$ cat config.mk
export PLATFORM = asap7
export DESIGN_NAME = calc_ctrl_fsm_flat
export DESIGN_NICKNAME = d
export VERILOG_FILES = /design/src/rtl/calc_pkg.sv /design/src/rtl/calc_ctrl_fsm_if.sv /design/src/rtl/calc_key_event.sv /design/src/rtl/calc_ctrl_fsm.sv /design/src/flat_wrapper.sv
export SDC_FILE = /design/constraint.sdc
export NUM_CORES = 1
export LEC_CHECK = 0
export BUFFER_PORTS_ARGS = -buffer_cell BUFx2_ASAP7_75t_R
export CORE_AREA = 1 1 11.6 11.8
export CORNER = BC
export CTS_BUF_LIST = BUFx8_ASAP7_75t_R
export DETAILED_ROUTE_END_ITERATION = 8
export DIE_AREA = 0 0 12.6 12.8
export GPL_TIMING_DRIVEN = 0
export PLACE_DENSITY = 0.83
export SLEW_MARGIN = 10
export SYNTH_ARGS = -nofsm -noshare
export SYNTH_HDL_FRONTEND = slang
export SYNTH_SLANG_ARGS = --single-unit
$ cat constraint.sdc
# times in ps, capacitances in fF
create_clock -name clk -period 460 [get_ports clk]
set_input_delay 115 -clock clk [delete_from_list [all_inputs] [get_ports clk]]
set_output_delay 115 -clock clk [all_outputs]
set_load 10 [all_outputs]
$ cat src/rtl/calc_pkg.sv
// rtl/calc_pkg.sv - shared key codes, state encoding and display codes for the calculator controller
package calc_pkg;

    localparam logic [3:0] KEY_EQ  = 4'd10;
    localparam logic [3:0] KEY_AC  = 4'd11;
    localparam logic [3:0] KEY_ADD = 4'd12;
    localparam logic [3:0] KEY_SUB = 4'd13;
    localparam logic [3:0] KEY_MUL = 4'd14;
    localparam logic [3:0] KEY_DIV = 4'd15;

    localparam logic [1:0] DISP_A   = 2'd0;
    localparam logic [1:0] DISP_B   = 2'd1;
    localparam logic [1:0] DISP_RES = 2'd2;
    localparam logic [1:0] DISP_ERR = 2'd3;

    localparam logic [3:0] ERR_NIBBLE = 4'hE;

    typedef enum logic [2:0] {
        ST_ENTER_A  = 3'd0,
        ST_ENTER_B  = 3'd1,
        ST_START    = 3'd2,
        ST_WAIT_ALU = 3'd3,
        ST_SHOW_RES = 3'd4,
        ST_ERROR    = 3'd5
    } calc_state_t;

    function automatic logic is_digit(input logic [3:0] k);
        return (k < KEY_EQ);
    endfunction

    // Operator codes occupy the top of the code space (ADD..DIV).
    function automatic logic is_op(input logic [3:0] k);
        return (k >= KEY_ADD);
    endfunction

endpackage

$ cat src/rtl/calc_ctrl_fsm_if.sv
// rtl/calc_ctrl_fsm_if.sv - keypad, ALU and display bundle between calculator controller and its neighbours
//  master: keypad/ALU side (drives key_*, alu_res/alu_done/alu_err)
//  slave : controller side (drives num1/num2/operation/alu_start/disp_*/err_flag/busy)
interface calc_ctrl_fsm_if #(
    parameter int DIGITS = 4
);
    localparam int W = 4 * DIGITS;

    logic         key_valid;
    logic [3:0]   key_code;
    logic [W-1:0] alu_res;
    logic         alu_done;
    logic         alu_err;
    logic [W-1:0] num1;
    logic [W-1:0] num2;
    logic [3:0]   operation;
    logic         alu_start;
    logic [W-1:0] disp_data;
    logic [1:0]   disp_sel;
    logic         err_flag;
    logic         busy;

    modport master (
        output key_valid, key_code, alu_res, alu_done, alu_err,
        input  num1, num2, operation, alu_start, disp_data, disp_sel, err_flag, busy
    );

    modport slave (
        input  key_valid, key_code, alu_res, alu_done, alu_err,
        output num1, num2, operation, alu_start, disp_data, disp_sel, err_flag, busy
    );

endinterface

$ cat src/rtl/calc_key_event.sv
// rtl/calc_key_event.sv - key press/release detector producing a one-cycle event on release
//  clk, reset          : clock, synchronous active-high reset
//  key_valid, key_code : debounced key level and code
//  key_evt             : one-cycle pulse after a release of an armed key
//  key_val             : code latched at the press
module calc_key_event (
    input  logic       clk,
    input  logic       reset,
    input  logic       key_valid,
    input  logic [3:0] key_code,
    output logic       key_evt,
    output logic [3:0] key_val
);

    logic prev;
    logic armed;

    always_ff @(posedge clk) begin
        if (reset) begin
            // Pretend the key was already held so a key pressed through reset
            // produces no rising edge and therefore never arms.
            prev    <= 1'b1;
            armed   <= 1'b0;
            key_evt <= 1'b0;
            key_val <= 4'd0;
        end else begin
            prev    <= key_valid;
            key_evt <= 1'b0;
            if (key_valid && !prev) begin
                key_val <= key_code;
                armed   <= 1'b1;
            end else if (!key_valid && prev && armed) begin
                key_evt <= 1'b1;
                armed   <= 1'b0;
            end
        end
    end

endmodule

$ cat src/rtl/calc_ctrl_fsm.sv
// rtl/calc_ctrl_fsm.sv - calculator control FSM: operand entry, ALU handshake, chaining, error lock
//  clk, reset : clock, synchronous active-high reset
//  bus        : slave side of calc_ctrl_fsm_if (keys and ALU in; operands, ALU start, display out)
module calc_ctrl_fsm
    import calc_pkg::*;
#(
    parameter int DIGITS      = 4,
    parameter int ALU_TIMEOUT = 15,
    parameter int CHAIN_EN    = 1
) (
    input  logic            clk,
    input  logic            reset,
    calc_ctrl_fsm_if.slave  bus
);

    localparam int W  = 4 * DIGITS;
    localparam int CW = $clog2(DIGITS + 1);
    localparam int TW = $clog2(ALU_TIMEOUT + 1);

    logic       key_evt;
    logic [3:0] key_val;

    calc_key_event u_key_event (
        .clk       (clk),
        .reset     (reset),
        .key_valid (bus.key_valid),
        .key_code  (bus.key_code),
        .key_evt   (key_evt),
        .key_val   (key_val)
    );

    calc_state_t  state_q, state_n;
    logic [W-1:0] num1_q, num1_n;
    logic [W-1:0] num2_q, num2_n;
    logic [3:0]   op_q, op_n;
    logic [3:0]   pend_op_q, pend_op_n;
    logic         pend_q, pend_n;
    logic [CW-1:0] count_q, count_n;
    logic [W-1:0] res_q, res_n;
    logic [TW-1:0] timer_q, timer_n;
    logic         do_clear;

    always_ff @(posedge clk) begin
        if (reset) begin
            state_q   <= ST_ENTER_A;
            num1_q    <= '0;
            num2_q    <= '0;
            op_q      <= 4'd0;
            pend_op_q <= 4'd0;
            pend_q    <= 1'b0;
            count_q   <= '0;
            res_q     <= '0;
            timer_q   <= '0;
        end else begin
            state_q   <= state_n;
            num1_q    <= num1_n;
            num2_q    <= num2_n;
            op_q      <= op_n;
            pend_op_q <= pend_op_n;
            pend_q    <= pend_n;
            count_q   <= count_n;
            res_q     <= res_n;
            timer_q   <= timer_n;
        end
    end

    always_comb begin
        state_n   = state_q;
        num1_n    = num1_q;
        num2_n    = num2_q;
        op_n      = op_q;
        pend_op_n = pend_op_q;
        pend_n    = pend_q;
        count_n   = count_q;
        res_n     = res_q;
        timer_n   = timer_q;
        do_clear  = 1'b0;

        unique case (state_q)
            ST_ENTER_A: begin
                if (key_evt) begin
                    if (is_digit(key_val)) begin
                        if (count_q < CW'(DIGITS)) begin
                            num1_n  = {num1_q[W-5:0], key_val};
                            count_n = count_q + CW'(1);
                        end
                    end else if (is_op(key_val)) begin
                        op_n    = key_val;
                        num2_n  = '0;
                        count_n = '0;
                        state_n = ST_ENTER_B;
                    end else if (key_val == KEY_AC) begin
                        num1_n  = '0;
                        count_n = '0;
                    end
                end
            end
            ST_ENTER_B: begin
                if (key_evt) begin
                    if (is_digit(key_val)) begin
                        if (count_q < CW'(DIGITS)) begin
                            num2_n  = {num2_q[W-5:0], key_val};
                            count_n = count_q + CW'(1);
                        end
                    end else if (is_op(key_val)) begin
                        if (count_q == '0) begin
                            op_n = key_val;
                        end else if (CHAIN_EN != 0) begin
                            // Compute now; the new operator is applied once the result is back.
                            pend_op_n = key_val;
                            pend_n    = 1'b1;
                            state_n   = ST_START;
                        end
                    end else if (key_val == KEY_EQ) begin
                        if (count_q != '0) begin
                            pend_n  = 1'b0;
                            state_n = ST_START;
                        end
                    end else begin
                        if (count_q != '0) begin
                            num2_n  = '0;
                            count_n = '0;
                        end else begin
                            do_clear = 1'b1;
                        end
                    end
                end
            end
            ST_START: begin
                timer_n = '0;
                state_n = ST_WAIT_ALU;
            end
            ST_WAIT_ALU: begin
                if (bus.alu_done) begin
                    if (bus.alu_err) begin
                        state_n = ST_ERROR;
                    end else begin
                        res_n = bus.alu_res;
                        if (pend_q) begin
                            num1_n  = bus.alu_res;
                            num2_n  = '0;
                            op_n    = pend_op_q;
                            pend_n  = 1'b0;
                            count_n = '0;
                            state_n = ST_ENTER_B;
                        end else begin
                            state_n = ST_SHOW_RES;
                        end
                    end
                end else if (timer_q == TW'(ALU_TIMEOUT)) begin
                    state_n = ST_ERROR;
                end else begin
                    timer_n = timer_q + TW'(1);
                end
            end
            ST_SHOW_RES: begin
                if (key_evt) begin
                    if (is_digit(key_val)) begin
                        num1_n  = {{(W-4){1'b0}}, key_val};
                        num2_n  = '0;
                        count_n = CW'(1);
                        state_n = ST_ENTER_A;
                    end else if (is_op(key_val)) begin
                        num1_n  = res_q;
                        num2_n  = '0;
                        op_n    = key_val;
                        count_n = '0;
                        state_n = ST_ENTER_B;
                    end else if (key_val == KEY_EQ) begin
                        // Repeat the last operation with the result as the new left operand.
                        num1_n  = res_q;
                        state_n = ST_START;
                    end else begin
                        do_clear = 1'b1;
                    end
                end
            end
            ST_ERROR: begin
                if (key_evt && key_val == KEY_AC) begin
                    do_clear = 1'b1;
                end
            end
            default: begin
                state_n = ST_ENTER_A;
            end
        endcase

        if (do_clear) begin
            state_n   = ST_ENTER_A;
            num1_n    = '0;
            num2_n    = '0;
            op_n      = 4'd0;
            pend_op_n = 4'd0;
            pend_n    = 1'b0;
            count_n   = '0;
            res_n     = '0;
            timer_n   = '0;
        end
    end

    always_comb begin
        bus.num1      = num1_q;
        bus.num2      = num2_q;
        bus.operation = op_q;
        bus.alu_start = 1'b0;
        bus.busy      = 1'b0;
        bus.err_flag  = 1'b0;
        bus.disp_sel  = DISP_A;
        bus.disp_data = num1_q;
        unique case (state_q)
            ST_ENTER_A: begin
            end
            ST_ENTER_B: begin
                // Left operand stays on display until the first B digit arrives.
                if (count_q != '0) begin
                    bus.disp_sel  = DISP_B;
                    bus.disp_data = num2_q;
                end
            end
            ST_START: begin
                bus.alu_start = 1'b1;
                bus.busy      = 1'b1;
                bus.disp_sel  = DISP_RES;
                bus.disp_data = res_q;
            end
            ST_WAIT_ALU: begin
                bus.busy      = 1'b1;
                bus.disp_sel  = DISP_RES;
                bus.disp_data = res_q;
            end
            ST_SHOW_RES: begin
                bus.disp_sel  = DISP_RES;
                bus.disp_data = res_q;
            end
            ST_ERROR: begin
                bus.err_flag  = 1'b1;
                bus.disp_sel  = DISP_ERR;
                bus.disp_data = {DIGITS{ERR_NIBBLE}};
            end
            default: begin
            end
        endcase
    end

endmodule

$ cat src/flat_wrapper.sv
// flat-port wrapper written by rule: the top's interface ports become plain ports
module calc_ctrl_fsm_flat import calc_pkg::*;
#(
    parameter int DIGITS      = 4,
    parameter int ALU_TIMEOUT = 15,
    parameter int CHAIN_EN    = 1
)
  (clk, reset, bus_key_valid, bus_key_code, bus_alu_res, bus_alu_done, bus_alu_err, bus_num1, bus_num2, bus_operation, bus_alu_start, bus_disp_data, bus_disp_sel, bus_err_flag, bus_busy);
  calc_ctrl_fsm_if #(.DIGITS(DIGITS)) bus_i ();
  input  logic clk;
  input  logic reset;
  input wire logic [$bits(bus_i.key_valid)-1:0] bus_key_valid;
  input wire logic [$bits(bus_i.key_code)-1:0] bus_key_code;
  input wire logic [$bits(bus_i.alu_res)-1:0] bus_alu_res;
  input wire logic [$bits(bus_i.alu_done)-1:0] bus_alu_done;
  input wire logic [$bits(bus_i.alu_err)-1:0] bus_alu_err;
  output wire logic [$bits(bus_i.num1)-1:0] bus_num1;
  output wire logic [$bits(bus_i.num2)-1:0] bus_num2;
  output wire logic [$bits(bus_i.operation)-1:0] bus_operation;
  output wire logic [$bits(bus_i.alu_start)-1:0] bus_alu_start;
  output wire logic [$bits(bus_i.disp_data)-1:0] bus_disp_data;
  output wire logic [$bits(bus_i.disp_sel)-1:0] bus_disp_sel;
  output wire logic [$bits(bus_i.err_flag)-1:0] bus_err_flag;
  output wire logic [$bits(bus_i.busy)-1:0] bus_busy;
  assign bus_i.key_valid = bus_key_valid;
  assign bus_i.key_code = bus_key_code;
  assign bus_i.alu_res = bus_alu_res;
  assign bus_i.alu_done = bus_alu_done;
  assign bus_i.alu_err = bus_alu_err;
  assign bus_num1 = bus_i.num1;
  assign bus_num2 = bus_i.num2;
  assign bus_operation = bus_i.operation;
  assign bus_alu_start = bus_i.alu_start;
  assign bus_disp_data = bus_i.disp_data;
  assign bus_disp_sel = bus_i.disp_sel;
  assign bus_err_flag = bus_i.err_flag;
  assign bus_busy = bus_i.busy;
  calc_ctrl_fsm #(.DIGITS(DIGITS), .ALU_TIMEOUT(ALU_TIMEOUT), .CHAIN_EN(CHAIN_EN)) u_core (.clk(clk), .reset(reset), .bus(bus_i));
endmodule
$ cat asap7_excerpts/config.mk
# From asap7/config.mk (excerpt)
# A value set with ?= is a default, which the design's own settings replace.
export DONT_USE_CELLS          = *x1p*_ASAP7* *xp*_ASAP7*
export DONT_USE_CELLS          += SDF* ICG*
export PLACE_DENSITY ?= 0.60
export MIN_ROUTING_LAYER       ?= M2
export MIN_CLK_ROUTING_LAYER   ?= M4
export MAX_ROUTING_LAYER       ?= M7
$ cat asap7_excerpts/tech.lef
# From asap7/lef/asap7_tech_1x_201209.lef (excerpt)
LAYER M2
  TYPE ROUTING ;
  DIRECTION HORIZONTAL ;
  WIDTH 0.018 ;
  PITCH 0.045 0.036 ;
END M2
LAYER M3
  TYPE ROUTING ;
  DIRECTION VERTICAL ;
  PITCH 0.036 ;
  WIDTH 0.018 ;
END M3
LAYER M4
  TYPE ROUTING ;
  DIRECTION HORIZONTAL ;
  PITCH 0.048 ;
  WIDTH 0.024 ;
END M4
LAYER M5
  TYPE ROUTING ;
  DIRECTION VERTICAL ;
  PITCH 0.048 ;
  WIDTH 0.024 ;
END M5
LAYER M6
  TYPE ROUTING ;
  DIRECTION HORIZONTAL ;
  PITCH 0.064 ;
  WIDTH 0.032 ;
END M6
LAYER M7
  TYPE ROUTING ;
  DIRECTION VERTICAL ;
  PITCH 0.064 ;
  WIDTH 0.032 ;
  TYPE ROUTING ;
  DIRECTION VERTICAL ;
END M7
# From asap7/lef/asap7sc7p5t_28_R_1x_220121a.lef (excerpt)
SITE asap7sc7p5t
  CLASS CORE ;
  SIZE 0.054 BY 0.270 ;
END asap7sc7p5t
$ cat asap7_excerpts/setRC.tcl
# From asap7/setRC.tcl (excerpt)
# kohm/um and fF/um, for estimates until the routed wires are extracted.
set_layer_rc -layer M2 -resistance 4.62311E-02 -capacitance 1.84542E-01
set_layer_rc -layer M3 -resistance 3.63251E-02 -capacitance 1.53955E-01
set_layer_rc -layer M4 -resistance 2.03083E-02 -capacitance 1.89434E-01
set_layer_rc -layer M5 -resistance 1.93005E-02 -capacitance 1.71593E-01
set_layer_rc -layer M6 -resistance 1.18619E-02 -capacitance 1.76146E-01
set_layer_rc -layer M7 -resistance 1.25311E-02 -capacitance 1.47030E-01
set_wire_rc -signal -resistance 3.23151E-02 -capacitance 1.73323E-01
set_wire_rc -clock -resistance 5.13971E-02 -capacitance 1.44549E-01
$ cat asap7_excerpts/cells.lib
/* Excerpt of the cell library that the flow read, with its values unchanged. It holds, for a
   selection of cell families, the type with the most total area after synthesis. Some cells of the
   worst setup path after layout are included. Some of that path's arcs have their delay table, with
   only the index points near the path's slews and loads. Of an arc's conditions, only those that
   set its delay on the path are kept. All files have the units and conditions of the first.
   Everything else is left out. */
/* asap7/lib/NLDM/asap7sc7p5t_AO_RVT_FF_nldm_211120.lib.gz */
library (asap7sc7p5t_AO_RVT_FF_nldm_211120) {
  delay_model : table_lookup;
  capacitive_load_unit (1,ff);
  leakage_power_unit : "1pW";
  time_unit : "1ps";
  voltage_unit : "1V";
  input_threshold_pct_fall : 50;
  input_threshold_pct_rise : 50;
  nom_temperature : 0;
  nom_voltage : 0.77;
  output_threshold_pct_fall : 50;
  output_threshold_pct_rise : 50;
  slew_lower_threshold_pct_fall : 10;
  slew_lower_threshold_pct_rise : 10;
  slew_upper_threshold_pct_fall : 90;
  slew_upper_threshold_pct_rise : 90;
  operating_conditions (PVT_0P77V_0C) {
    process : 1;
    temperature : 0;
    voltage : 0.77;
  }
  lu_table_template (delay_template_7x7_x1) {
    variable_1 : input_net_transition;
    variable_2 : total_output_net_capacitance;
  }
  cell (AO221x1_ASAP7_75t_R) {
    area : 0.1458;
    pin (Y) {
      direction : output;
      function : "(A1 * A2) + (B1 * B2) + (C)";
      max_capacitance : 46.08;
      timing () {
        related_pin : "B1";
        timing_sense : positive_unate;
        timing_type : combinational;
        when : "(A1 * !A2 * B2 * !C)";
        cell_fall (delay_template_7x7_x1) {
          index_1 ("10, 20, 40");
          index_2 ("0.72, 1.44");
          values ( \
            "20.1739, 22.728", \
            "22.983, 25.516", \
            "27.4806, 30.0588" \
          );
        }
      }
    }
    pin (A1) {
      direction : input;
      capacitance : 0.524398;
    }
    pin (A2) {
      direction : input;
      capacitance : 0.490212;
    }
    pin (B1) {
      direction : input;
      capacitance : 0.570435;
    }
    pin (B2) {
      direction : input;
      capacitance : 0.537586;
    }
    pin (C) {
      direction : input;
      capacitance : 0.534412;
    }
  }
}
/* asap7/lib/NLDM/asap7sc7p5t_INVBUF_RVT_FF_nldm_220122.lib.gz */
library (asap7sc7p5t_INVBUF_RVT_FF_nldm_211120) {
  lu_table_template (delay_template_7x7_x1) {
    variable_1 : input_net_transition;
    variable_2 : total_output_net_capacitance;
  }
  cell (BUFx2_ASAP7_75t_R) {
    area : 0.0729;
    pin (Y) {
      direction : output;
      function : "A";
      max_capacitance : 92.16;
      timing () {
        related_pin : "A";
        timing_sense : positive_unate;
        timing_type : combinational;
        cell_fall (delay_template_7x7_x1) {
          index_1 ("10, 20");
          index_2 ("5.76, 11.52, 23.04");
          values ( \
            "21.0313, 27.9712, 41.4448", \
            "24.1683, 31.066, 44.5322" \
          );
        }
      }
    }
    pin (A) {
      direction : input;
      capacitance : 0.577042;
    }
  }
  cell (INVx1_ASAP7_75t_R) {
    area : 0.04374;
    leakage_power () {
      value : 32.6162;
    }
    pin (Y) {
      direction : output;
      function : "!A";
      max_capacitance : 46.08;
    }
    pin (A) {
      direction : input;
      capacitance : 0.683716;
    }
  }
}
/* asap7/lib/NLDM/asap7sc7p5t_OA_RVT_FF_nldm_211120.lib.gz */
library (asap7sc7p5t_OA_RVT_FF_nldm_211120) {
  cell (OA211x2_ASAP7_75t_R) {
    area : 0.11664;
    leakage_power () {
      value : 109.87;
    }
    pin (Y) {
      direction : output;
      function : "(A1 * B * C) + (A2 * B * C)";
      max_capacitance : 92.16;
    }
    pin (A1) {
      direction : input;
      capacitance : 0.541166;
    }
    pin (A2) {
      direction : input;
      capacitance : 0.570419;
    }
    pin (B) {
      direction : input;
      capacitance : 0.437017;
    }
    pin (C) {
      direction : input;
      capacitance : 0.447261;
    }
  }
}
/* asap7/lib/NLDM/asap7sc7p5t_SIMPLE_RVT_FF_nldm_211120.lib.gz */
library (asap7sc7p5t_SIMPLE_RVT_FF_nldm_250407) {
  lu_table_template (delay_template_7x7) {
    variable_1 : input_net_transition;
    variable_2 : total_output_net_capacitance;
  }
  cell (AND2x2_ASAP7_75t_R) {
    area : 0.08748;
    pin (Y) {
      direction : output;
      function : "(A * B)";
      max_capacitance : 92.16;
      timing () {
        related_pin : "B";
        timing_sense : positive_unate;
        timing_type : combinational;
        cell_rise (delay_template_7x7) {
          index_1 ("20, 40");
          index_2 ("2.88, 5.76");
          values ( \
            "21.1732, 25.5252", \
            "24.7497, 29.1523" \
          );
        }
      }
    }
    pin (A) {
      direction : input;
      capacitance : 0.565527;
    }
    pin (B) {
      direction : input;
      capacitance : 0.577011;
    }
  }
  cell (NAND2x1_ASAP7_75t_R) {
    area : 0.08748;
    cell_leakage_power : 73.0228;
    leakage_power () {
      value : 73.0228;
    }
    pin (Y) {
      direction : output;
      function : "(!A) + (!B)";
      max_capacitance : 46.08;
    }
    pin (A) {
      direction : input;
      capacitance : 1.07898;
    }
    pin (B) {
      direction : input;
      capacitance : 1.08055;
    }
  }
  cell (NOR2x1_ASAP7_75t_R) {
    area : 0.08748;
    pin (Y) {
      direction : output;
      function : "(!A * !B)";
      max_capacitance : 46.08;
      timing () {
        related_pin : "A";
        timing_sense : negative_unate;
        timing_type : combinational;
        cell_fall (delay_template_7x7) {
          index_1 ("5, 10, 20, 40");
          index_2 ("2.88, 5.76");
          values ( \
            "12.1944, 18.948", \
            "13.7406, 20.5226", \
            "16.8839, 23.7075", \
            "21.8466, 29.9675" \
          );
        }
      }
    }
    pin (A) {
      direction : input;
      capacitance : 1.08944;
    }
    pin (B) {
      direction : input;
      capacitance : 1.10419;
    }
  }
}
/* asap7/lib/NLDM/asap7sc7p5t_SEQ_RVT_FF_nldm_220123.lib */
library (asap7sc7p5t_SEQ_RVT_FF_nldm_220123) {
  lu_table_template (delay_template_7x7) {
    variable_1 : input_net_transition;
    variable_2 : total_output_net_capacitance;
  }
  cell (DFFHQNx1_ASAP7_75t_R) {
    area : 0.2916;
    leakage_power () {
      value : 150.698;
    }
    pin (QN) {
      direction : output;
      function : "IQN";
      max_capacitance : 46.08;
      timing () {
        related_pin : "CLK";
        timing_sense : non_unate;
        timing_type : rising_edge;
        cell_rise (delay_template_7x7) {
          index_1 ("10, 20, 40");
          index_2 ("0.72, 1.44, 2.88");
          values ( \
            "35.3278, 38.6193, 44.0722", \
            "37.8917, 41.225, 46.6707", \
            "41.5975, 44.9369, 50.3807" \
          );
        }
      }
    }
    pin (CLK) {
      direction : input;
      capacitance : 0.52201;
    }
    pin (D) {
      direction : input;
      capacitance : 0.62135;
    }
    ff (IQN,IQNN) {
      clocked_on : "CLK";
      next_state : "!D";
    }
  }
}
Use of the excerpt's cells after synthesis.
Cells by type: DFFHQNx1 (number 74, area 21.578 µm²); OA211x2 (number 50, area 5.832 µm²); NAND2x1 (number 64, area 5.599 µm²); INVx1 (number 76, area 3.324 µm²); BUFx2 (number 31, area 2.260 µm²); AND2x2 (number 24, area 2.100 µm²); AO221x1 (number 14, area 2.041 µm²); NOR2x1 (number 13, area 1.137 µm²); types not in the excerpt (28) (number 193, area 22.016 µm²); all cells (number 539, area 65.887 µm²).

Slew, load and delay along the final worst setup path. With extracted wires. A load is pins plus wire; the timer also models wire resistance, so a delay can differ from the table's value at that load.

Path type: register to output. Launch clock arrival: 40.3 ps.

Arcs: DFFHQNx1 (arc CLK->QN, edge in and out rise->rise, input wire delay 0.0 ps, slew at the input 11.9 ps, load capacitance 1.25 fF, arc delay 38.2 ps, arrival at the output 78.5 ps); BUFx4f (arc A->Y, edge in and out rise->rise, input wire delay 0.1 ps, slew at the input 15.9 ps, load capacitance 10.39 fF, arc delay 20.0 ps, arrival at the output 98.6 ps); BUFx2 (arc A->Y, edge in and out rise->rise, input wire delay 1.3 ps, slew at the input 20.8 ps, load capacitance 9.70 fF, arc delay 27.8 ps, arrival at the output 127.7 ps); AND2x2 (arc B->Y, edge in and out rise->rise, input wire delay 2.5 ps, slew at the input 34.7 ps, load capacitance 3.64 fF, arc delay 24.8 ps, arrival at the output 155.0 ps); NOR2x1 (arc A->Y, edge in and out rise->fall, input wire delay 0.4 ps, slew at the input 15.8 ps, load capacitance 5.29 fF, arc delay 21.0 ps, arrival at the output 176.4 ps); AO21x1 (arc A2->Y, edge in and out fall->fall, input wire delay 0.4 ps, slew at the input 32.3 ps, load capacitance 2.33 fF, arc delay 24.3 ps, arrival at the output 201.1 ps); BUFx2 (arc A->Y, edge in and out fall->fall, input wire delay 0.2 ps, slew at the input 15.7 ps, load capacitance 8.59 fF, arc delay 25.6 ps, arrival at the output 226.9 ps); AO221x1 (arc B1->Y, edge in and out fall->fall, input wire delay 1.0 ps, slew at the input 26.1 ps, load capacitance 1.10 fF, arc delay 25.7 ps, arrival at the output 253.6 ps); BUFx2 (arc A->Y, edge in and out fall->fall, input wire delay 0.2 ps, slew at the input 10.8 ps, load capacitance 10.21 fF, arc delay 26.1 ps, arrival at the output 279.8 ps).

Arrival time: 280.7 ps. Required time: 345.0 ps. Setup slack: 64.3 ps.

==> flow_metrics.tcl <==
set metrics [dict create \
    outcome "finished clean" \
    tightest_slew_ps 55.3 \
    ys_types 36 \
    timing.hold.ws_ps 38.2 \
    worst_setup_path_start_kind "register" \
    cts_buffer_depth 2 \
    regArea_um2 21.6 \
    num_vias 5788 \
    p_sw_frac 0.331 \
    relSlewSlack 0.827 \
    ioPinCount 82 \
    cp-end-kind "primary output" \
    placed_area_um2 74.1 \
    fin_crit_ps 396 \
    grt_pass1_wl_um 2640 \
    fin_crit_sh 0.860 \
    fill_cells 638 \
    finalWorstSetupSlack_ps 64.3 \
    cp_data_required_time_ps 345 \
    nNetsFinal 656 \
    num_rows 39 \
    place_ws_ps 115 \
    synth_nets 564 \
    p_sw_mw 0.213 \
    cts.sinks 74 \
    num_antenna_cells 0 \
    place.gp.congestion 0.599 \
    leakagePower_nw 51.7 \
    grt_pass1_vias 5113 \
    ant_nets 0 \
    syn_area_per_cell_um2 0.122 \
    power.total_mw 0.646 \
    final.setup.tns_ps 0 \
    synth_seq_cells 74 \
    clockRootBuffer "BUFx8" \
    synth_top_area_frac 0.328 \
    min_path_type "register to register" \
    p_comb_frac 0.278 \
    hpwl_um 1270 \
    start_util 0.594 \
    max_freq_mhz 2530 \
    postCtsHoldBufs 0 \
    stdcell_area_um2 76.2 \
    cts_resized 0 \
    wl_per_cell_um 2.43 \
    routed_wl_um 1730 \
    firstDrtPassIters 4 \
    die_y_um 12.8 \
    yosysWarnings 1 \
    grtUsageTotal 0.128 \
    synth-seq-area-share 0.328 \
    syn-instance-count 539 \
    drc 0 \
    p_int_mw 0.432 \
    peakVddDrop_v 0.00467 \
    multi_input_area_um2 37.6 \
    seq_power_share 0.410 \
    synthTopCellsByArea "DFFHQNx1 33%, OA211x2 8.9%, NAND2x1 8.5%" \
    netlist_area_um2 65.9 \
    fin_skew_ps 2.03 \
    die_w_um 12.6 \
    p_per_area_nw_per_um2 8470 \
    insertion_delay_ps 41 \
    yosys.area.top_type "DFFHQNx1" \
    final_cell_mix "112 x BUFx2, 78 x INVx1, 74 x DFFHQNx1" \
    rsz0062_at_grt "no" \
    initialDrtViolationCount 183 \
    cts_tree "built" \
    p_clk_frac 0.312 \
    grt_max_degree 12 \
    layout_commonest_cell "BUFx2" \
    coreArea_um2 111 \
    drt-vias-per-instance 8.12 \
    fp.dieArea_um2 161 \
    critPathArrivalTime_ps 281 \
    setup_viol 0 \
    syn2layout_area_growth_pct 15.7 \
    grt-ovfl-total 0 \
    cts_made_buffers 9 \
    numPortBuffers 81 \
    crit_type "register to primary output" \
    drv_cap 0 \
    clk_pin_slew_ps 12 \
    cp_max_fo 10 \
    htree_levels 3 \
    hold_viol 0 \
    drv_slew 0 \
    layout-drive-gt1-share 0.425 \
    postCtsSetupBuffers 0 \
]
registers in the layout, indices dropped and copies added, names as in the netlist:
register,cells
u_core.bus.num1,16
u_core.bus.num2,16
u_core.res_q,16
u_core.bus.operation,4
u_core.pend_op_q,4
u_core.timer_q,4
u_core.u_key_event.key_val,4
u_core.count_q,3
u_core.state_q,3
u_core.pend_q,1
u_core.u_key_event.armed,1
u_core.u_key_event.key_evt,1
u_core.u_key_event.prev,1
power by group through the flow:
stage	clock network, mW	registers [mW]	logic [mW]
after floorplan	0	0.272	0.144
after global placement	0	0.272	0.176
after detailed placement	0	0.273	0.178
after CTS	0.200	0.265	0.178
after global routing	0.208	0.265	0.184
final	0.201	0.265	0.179
cells in the mapped netlist:
master,number
OA22x2,1
AOI211x1,2
OA211x2,50
AND5x1,1
AO32x1,1
BUFx2,31
AO211x2,2
OR5x1,2
AO221x1,14
AND2x2,24
AO31x2,1
OA222x2,17
INVx4,1
OAI22x1,10
BUFx4f,1
OA221x2,1
AOI22x1,2
MAJx2,1
OR4x1,10
INVx1,76
AND4x2,1
AND3x1,17
DFFHQNx1,74
AND4x1,6
OA21x2,22
AOI21x1,14
AO21x1,15
OR2x2,13
BUFx3,7
OAI21x1,25
NAND2x2,1
OR3x1,16
NOR2x1,13
BUFx6f,2
AO22x1,1
NAND2x1,64
per-stage QoR:
stage | std cells | util
2_1_floorplan | 539 | -
3_3_place_gp | 698 | 0.668
3_5_place_dp | 698 | 0.668
4_1_cts | 713 | 0.687
5_1_grt | 713 | 0.687
6_report | 713 | 0.687
area by class of cell:
class	count	area share
clock buffer	11	0.0252
clock inverter	4	0.00306
buffer	41	0.0430
tap	78	0.0298
multi-input combinational	347	0.493
inverter	77	0.0448
sequential	74	0.283
timing repair buffer	81	0.0775
routing by layer:
layer | routed length (um) | vias up | GRT usage
M7 | 0 | - | 0
M6 | 0 | 0 | 0
M5 | 66 | 2 | 0.0398
M4 | 211 | 72 | 0.0389
M3 | 875 | 535 | 0.270
M2 | 579 | 3087 | 0.273
M1 | - | 2092 | -
logic make-up after synthesis:
logic type      after synthesis  share of synthesized area
simple gates                168                      0.229
compound gates              178                      0.340
buf+inv                     118                      0.102
flops                        74                      0.328
fa+ha+maj                     1                    0.00199
critical path, stage by stage, from the launching register on:
cell	delay [ps]
DFFHQNx1	38
BUFx4f	20
BUFx2	28
AND2x2	25
NOR2x1	21
AO21x1	24
BUFx2	26
AO221x1	26
BUFx2	26
final timing paths:
check	depth (start not counted)	to	from	slack, ps
worst min register to register	1	u_core.pend_op_q[3]	u_core.pend_op_q[3]	38
worst max-delay path	8	bus_disp_data[1]	u_core.state_q[2]	64
worst min-delay path	1	u_core.pend_op_q[3]	u_core.pend_op_q[3]	38
worst max register to register	8	u_core.bus.num2[11]	u_core.state_q[1]	210
Power figures use the tool's default switching activity.
